File: src/rtl/ethhelper_tap_pkg.sv
// Shared constants, trailer field layout and drain-state encoding for the AXI R-channel tap.
package ethhelper_tap_pkg;

    localparam logic [1:0] RESP_OKAY   = 2'b00;
    localparam logic [1:0] RESP_EXOKAY = 2'b01;
    localparam logic [1:0] RESP_SLVERR = 2'b10;
    localparam logic [1:0] RESP_DECERR = 2'b11;

    // Trailer layout from bit 0 upwards: stream type, worst response, beat count.
    // The latched ID occupies the top bits of the word.
    localparam int unsigned TYPE_OFFSET = 0;
    localparam int unsigned RESP_WIDTH  = 2;
    localparam int unsigned CNT_WIDTH   = 9;

    typedef enum logic {
        StData,
        StTrailer
    } drain_state_e;

endpackage

File: src/rtl/r_capture_fifo.sv
// Synchronous FIFO for captured R beats; the head entry is read combinationally.
module r_capture_fifo #(
    parameter int unsigned WIDTH = 8,
    parameter int unsigned DEPTH = 16
) (
    input  logic             clk,
    input  logic             resetn,
    input  logic             push,
    input  logic [WIDTH-1:0] wdata,
    input  logic             pop,
    output logic [WIDTH-1:0] rdata,
    output logic             full,
    output logic             empty
);

    localparam int unsigned AW = $clog2(DEPTH);
    localparam logic [AW:0] PTR_ONE = 1;

    logic [WIDTH-1:0] mem [DEPTH];
    logic [AW:0]      wptr_q;
    logic [AW:0]      rptr_q;
    logic             do_push;
    logic             do_pop;

    assign do_push = push && !full;
    assign do_pop  = pop && !empty;

    always_ff @(posedge clk or negedge resetn) begin
        if (!resetn) begin
            wptr_q <= '0;
            rptr_q <= '0;
        end else begin
            if (do_push) wptr_q <= wptr_q + PTR_ONE;
            if (do_pop)  rptr_q <= rptr_q + PTR_ONE;
        end
    end

    always_ff @(posedge clk) begin
        if (do_push) mem[wptr_q[AW-1:0]] <= wdata;
    end

    assign rdata = mem[rptr_q[AW-1:0]];
    // Extra pointer bit distinguishes full from empty when the indices match.
    assign empty = (wptr_q == rptr_q);
    assign full  = (wptr_q[AW] != rptr_q[AW]) && (wptr_q[AW-1:0] == rptr_q[AW-1:0]);

endmodule

File: src/rtl/axi_r_stream_tap.sv
// AXI4 R-channel tap: forwards beats, buffers each accepted beat and drains them as a word
// stream, optionally closing every burst with a trailer (id, beat count, worst response).
module axi_r_stream_tap
    import ethhelper_tap_pkg::*;
#(
    parameter int unsigned DATA_WIDTH        = 128,
    parameter int unsigned ID_WIDTH          = 32,
    parameter int unsigned USER_WIDTH        = 64,
    parameter int unsigned FIFO_DEPTH        = 16,
    parameter bit          TRAILER_EN        = 1'b1,
    parameter int unsigned STREAM_TYPE_WIDTH = 3,
    parameter logic [STREAM_TYPE_WIDTH-1:0] STREAM_TYPE = '0
) (
    input  logic                  clk,
    input  logic                  resetn,
    input  logic                  can_forwardR,

    output logic [ID_WIDTH-1:0]   Fake_Sub_rid,
    output logic [DATA_WIDTH-1:0] Fake_Sub_rdata,
    output logic [1:0]            Fake_Sub_rresp,
    output logic                  Fake_Sub_rlast,
    output logic [USER_WIDTH-1:0] Fake_Sub_ruser,
    output logic                  Fake_Sub_rvalid,
    input  logic                  Fake_Sub_rready,

    input  logic [ID_WIDTH-1:0]   Real_Sub_rid,
    input  logic [DATA_WIDTH-1:0] Real_Sub_rdata,
    input  logic [1:0]            Real_Sub_rresp,
    input  logic                  Real_Sub_rlast,
    input  logic [USER_WIDTH-1:0] Real_Sub_ruser,
    input  logic                  Real_Sub_rvalid,
    output logic                  Real_Sub_rready,

    output logic                  output_valid,
    output logic [DATA_WIDTH-1:0] output_data,
    output logic                  output_last,
    input  logic                  output_ready
);

    localparam int unsigned ENTRY_W  = DATA_WIDTH + ID_WIDTH + 3;
    localparam int unsigned RESP_OFF = TYPE_OFFSET + STREAM_TYPE_WIDTH;
    localparam int unsigned CNT_OFF  = RESP_OFF + RESP_WIDTH;
    localparam logic [CNT_WIDTH-1:0] CNT_MAX = '1;

    logic                  fwd_ok;
    logic                  push;
    logic                  pop;
    logic                  fifo_full;
    logic                  fifo_empty;
    logic [ENTRY_W-1:0]    fifo_wdata;
    logic [ENTRY_W-1:0]    fifo_rdata;
    logic [DATA_WIDTH-1:0] head_data;
    logic [ID_WIDTH-1:0]   head_id;
    logic [1:0]            head_resp;
    logic                  head_last;
    logic [DATA_WIDTH-1:0] trailer;

    drain_state_e          state_q, state_d;
    logic [CNT_WIDTH-1:0]  cnt_q, cnt_d;
    logic [1:0]            resp_q, resp_d;
    logic [ID_WIDTH-1:0]   id_q, id_d;

    // Reset is folded in so both handshake sides stay closed while resetn is low.
    assign fwd_ok          = resetn && can_forwardR && !fifo_full;
    assign Fake_Sub_rvalid = Real_Sub_rvalid && fwd_ok;
    assign Real_Sub_rready = Fake_Sub_rready && fwd_ok;
    assign push            = Real_Sub_rvalid && Real_Sub_rready;

    assign Fake_Sub_rid   = Real_Sub_rid;
    assign Fake_Sub_rdata = Real_Sub_rdata;
    assign Fake_Sub_rresp = Real_Sub_rresp;
    assign Fake_Sub_rlast = Real_Sub_rlast;
    assign Fake_Sub_ruser = Real_Sub_ruser;

    assign fifo_wdata = {Real_Sub_rdata, Real_Sub_rid, Real_Sub_rresp, Real_Sub_rlast};
    assign {head_data, head_id, head_resp, head_last} = fifo_rdata;

    r_capture_fifo #(
        .WIDTH (ENTRY_W),
        .DEPTH (FIFO_DEPTH)
    ) u_fifo (
        .clk    (clk),
        .resetn (resetn),
        .push   (push),
        .wdata  (fifo_wdata),
        .pop    (pop),
        .rdata  (fifo_rdata),
        .full   (fifo_full),
        .empty  (fifo_empty)
    );

    always_comb begin
        trailer = '0;
        trailer[TYPE_OFFSET +: STREAM_TYPE_WIDTH] = STREAM_TYPE;
        trailer[RESP_OFF +: RESP_WIDTH]           = resp_q;
        trailer[CNT_OFF +: CNT_WIDTH]             = cnt_q;
        trailer[DATA_WIDTH-1 -: ID_WIDTH]         = id_q;
    end

    always_comb begin
        state_d      = state_q;
        cnt_d        = cnt_q;
        resp_d       = resp_q;
        id_d         = id_q;
        pop          = 1'b0;
        output_valid = 1'b0;
        output_data  = '0;
        output_last  = 1'b0;

        unique case (state_q)
            StData: begin
                output_valid = !fifo_empty;
                // Gate the head so an empty FIFO never exposes stale storage.
                if (!fifo_empty) begin
                    output_data = head_data;
                    output_last = head_last && !TRAILER_EN;
                end
                if (output_valid && output_ready) begin
                    pop    = 1'b1;
                    cnt_d  = (cnt_q == CNT_MAX) ? cnt_q : cnt_q + CNT_WIDTH'(1);
                    resp_d = (head_resp > resp_q) ? head_resp : resp_q;
                    id_d   = head_id;
                    if (head_last) begin
                        if (TRAILER_EN) begin
                            state_d = StTrailer;
                        end else begin
                            cnt_d  = '0;
                            resp_d = RESP_OKAY;
                        end
                    end
                end
            end
            StTrailer: begin
                output_valid = 1'b1;
                output_last  = 1'b1;
                output_data  = trailer;
                if (output_ready) begin
                    state_d = StData;
                    cnt_d   = '0;
                    resp_d  = RESP_OKAY;
                end
            end
            default: state_d = StData;
        endcase
    end

    always_ff @(posedge clk or negedge resetn) begin
        if (!resetn) begin
            state_q <= StData;
            cnt_q   <= '0;
            resp_q  <= RESP_OKAY;
            id_q    <= '0;
        end else begin
            state_q <= state_d;
            cnt_q   <= cnt_d;
            resp_q  <= resp_d;
            id_q    <= id_d;
        end
    end

endmodule

File: config.mk
export PLATFORM = ihp-sg13g2
export DESIGN_NAME = axi_r_stream_tap
export DESIGN_NICKNAME = d
export VERILOG_FILES = /design/src/rtl/ethhelper_tap_pkg.sv /design/src/rtl/r_capture_fifo.sv /design/src/rtl/axi_r_stream_tap.sv
export SDC_FILE = /design/constraint.sdc
export NUM_CORES = 2
export LEC_CHECK = 0
export CAP_MARGIN = 20
export CORE_MARGIN = 18
export CORE_UTILIZATION = 45
export DETAILED_ROUTE_END_ITERATION = 16
export DONT_BUFFER_PORTS = 1
export GPL_ROUTABILITY_DRIVEN = 1
export PLACE_DENSITY = 0.72
export SLEW_MARGIN = 15
export SYNTH_ARGS = -nofsm -noshare
export SYNTH_HDL_FRONTEND = slang
export SYNTH_HIERARCHICAL = 1
export SYNTH_SLANG_ARGS = --single-unit
File: constraint.sdc
create_clock -name clk -period 2.73 [get_ports clk]
set_input_delay 0 -clock clk [delete_from_list [all_inputs] [get_ports clk]]
set_output_delay 0 -clock clk [all_outputs]
set_load 0.01 [all_outputs]
==> out/results.tsv <==
metric	value	unit
Vias	70428	
Synth cell types	33	
Simple-Gate Fraction of Synth Area	0.0138	
Port Buffers	0	
Placement Setup Slack	-0.0121	ns
non-filler cells, final	11427	
Max-cap violations	0	
Critical Path Stages	14	
gr usage total	0.0973	
area grow syn2layout	18.6	%
Fmax achieved	0.398	GHz
delay of the slowest critical-path stage	0.27	ns
Netlist Area Pre-Place	226000	sq um
first-pass GRT wire length	636000	microns
initial antenna violation count	20	
XOR/XNOR share of the synthesized area	0.000901	
fraction of layout cells with a size suffix above 1	0.0897	
Worst EP arrival	2.83	ns
CP Max Fanout	8	
final hold vios	0	
max-fanout violation count	0	
Final Max Slew Viols	0	
Top Ports	592	
First DRT Iteration DRCs	2992	
CTS tree	done	
Tmin final	2.51	ns
DRC violations left	0	
DP HPWL	318000	microns
CTS H-tree lvls	6	
Critical Path Sink Type	register	
Die Ht	744	microns
delay-heaviest family, CP	simple AND/OR/NAND/NOR gates	
main combinational cell family by area after synthesis	multiplexers	
Congestion Overflow GR	0	
mux contribution to synthesized area	0.323	
WP data required	3.05	ns
startpoint types	register	
CORE AREA	500000	sq um
tap cells	0	
initial core utilization	0.451	
worst-path cell chain	xnor2_1, nand4_1, buf_1, nor2_1, nor2_1, and2_1, and2_1, nor2b_1, nand3_1, a21oi_2, buf_8, buf_4, buf_2, mux2_1	
outcome	complete, no violations	
Clock Sinks	2662	
Final Net Count	11608	
routed vias/inst	6.16	
number of cells on the worst hold path	0	
slowest CP cell	dfrbpq_1	
syn avg cell area	28.4	sq um
Rel. slew slack	0.761	
maximum VDD drop	25.1	mV
largest net degree at the start of global routing	55	
sequential area share after synthesis	0.578	
1st-pass router iterations	4	
Synth Warn #	4	
WL/cell	39.0	microns
vias in the first global route	76870	
CTS clk-pin slew, worst paths	0.03	ns
DIE AREA	553000	sq um
worst min path class	primary input to primary output	
critical path class	register to register	
Final ANT Viol Nets	0	
Post-Place Cells	10361	
#FFs+latches synth	2662	
worst slew pin tran	0.600	ns
Bufs on Longest Clock Path	4	
Root Driver	buf_16	
worst skew pair latency	0.46	ns
Power Dens Cells	472	nW/um^2
compound-cell area share of the yosys netlist	0.0192	
leakage	16600	nW
Period Utilization, post-route	0.920	
die span in x	744	microns
FP Rows	187	
Reg2Reg Depth	14	
Layout Skew	0.0177	ns
final setup fails	0	
routability cong.	0.468	
CTS buffer count	406	
Bufs and invs on worst path	4	
Post-Synthesis Cells	7945	
final worst setup slack	0.219	ns
final WL	446000	microns
[placed cells by master (no fill, tap or decap), types with 4 or more instances in the layout]
cell type and count:
mux2_1 2646, inv_1 49, nor3_1 9, nand2_1 173, nor2_1 9, nand2b_1 7, xnor2_1 9, dlygate4sd3_1 251
buf_8 91, xor2_1 5, o21ai_1 66, nand2_2 4, and2_1 91, a21oi_1 12, nand3_1 56, buf_16 460
buf_2 347, buf_4 110, nor2b_1 4, tiehi 2608, nand4_1 9, a22oi_1 329, dfrbpq_1 2659, buf_1 749
mux4_1 652
[state kept, by name (all words and copies together) (netlist names)]
register,flops
id_q,32
u_fifo/rptr_q,5
cnt_q,9
u_fifo/mem,2608
u_fifo/wptr_q,5
state_q,1
resp_q,2
[per-stage QoR]
stage	setup TNS [ns]	hold slack, ns	area, sq um	total power, mW	util
6_report	0	0.00000825	267000	126	0.535
5_1_grt	-0.258	0.0000758	267000	130	0.535
4_1_cts	-0.00279	0.0000401	263000	126	0.527
3_5_place_dp	-0.0121	0.0000401	239000	89.2	0.479
3_3_place_gp	-0.0112	0.0000401	239000	88.8	0.479
2_1_floorplan	0	0.0669	244000	83.4	-
[path summary, 6_finish.rpt]
check / start / to / slack (ns)
hold reg to reg: resp_q[0]$_DFFE_PN0P_ / resp_q[0]$_DFFE_PN0P_ / 0.31
min in group asynchronous: resetn / id_q[6]$_DFFE_PN0P_ / 0.49
max in group asynchronous: resetn / u_fifo/rptr_q[0]$_DFFE_PN0P_ / 1.22
setup / recovery: u_fifo/rptr_q[2]$_DFFE_PN0P_ / u_fifo/mem[10][139]$_DFFE_PP_ / 0.22
setup reg to reg: u_fifo/rptr_q[2]$_DFFE_PN0P_ / u_fifo/mem[10][139]$_DFFE_PP_ / 0.22
hold / removal: Real_Sub_ruser[23] / Fake_Sub_ruser[23] / 0.000008
[final cells by class]
| type | instances | area, sq um |
|---|---|---|
| antenna | 1 | 5.44 |
| clock buffer | 457 | 20700 |
| clock inverter | 2 | 10.9 |
| fill | 24615 | 233000 |
| inverter | 49 | 270 |
| multi-input combinational | 4097 | 80500 |
| sequential | 2662 | 130000 |
| tie | 2608 | 18900 |
| timing repair buffer | 1551 | 16600 |
[Yosys cell counts]
master    instances  share of area
nor4_2            1       0.000097
or3_1             2        0.00011
a21oi_1          14        0.00056
o21ai_1          66         0.0027
dfrbpq_1       2662           0.58
inv_1            49         0.0012
nor3_1            9        0.00036
a221oi_1          1       0.000064
a21oi_2           1       0.000064
nor2_1           11        0.00035
and4_1            2        0.00013
buf_1           704          0.023
nand2_1         175         0.0056
buf_4            75         0.0048
buf_2           126         0.0051
xor2_1            5        0.00032
buf_8           160          0.017
nand2b_1          7        0.00028
buf_16           71          0.014
nor2b_1           4        0.00016
or2_1             1       0.000040
and2_1           92         0.0037
nand4_1           9        0.00043
tiehi             1       0.000032
or4_1             1       0.000064
and3_1            1       0.000056
xnor2_1           9        0.00058
mux2_1         2646           0.21
nand3_1          56         0.0023
mux4_1          652           0.11
nor2_2            1       0.000048
a22oi_1         329          0.016
nand2_2           2       0.000097
[worst register-to-register path, stage delays in order (launching register included)]
cell and delay [ns]:
dfrbpq_1 0.27, xnor2_1 0.14, nand4_1 0.09, buf_1 0.09
nor2_1 0.04, nor2_1 0.09, and2_1 0.12, and2_1 0.19
nor2b_1 0.23, nand3_1 0.15, a21oi_2 0.19, buf_8 0.16
buf_4 0.18, buf_2 0.24, mux2_1 0.22
[layer usage]
layer   vias up  GRT usage  wire (microns)
Metal5        -          0             377
Metal4       44   0.000970            5790
Metal3      831      0.163          203000
Metal2    33436      0.231          236000
Metal1    36117          -               -
[kinds of logic after synthesis]
group                     Yosys count
muxes                            3298
DFF                              2662
other                               1
and+or+nand+nor                   374
AOI/OAI and AO/OA                 411
buffers and inverters            1185
xor gates and xnor gates           14
[power breakdown]
part | switching, mW | total, mW | internal [mW]
Clock | 12.2 | 36.5 | 24.3
Combinational | 10.6 | 26.2 | 15.6
Sequential | 2.28 | 63.6 | 61.3
Total | 25.1 | 126 | 101
[what timing repair did]
action	4_1_cts	5_1_grt
resized for setup	159	42
endpoints found under the setup margin	121	107
setup buffers	3	2
hold endpoints to repair	2691	82
hold buffers	169	82
pin swaps	1	4
Power figures use the tool's default switching activity.
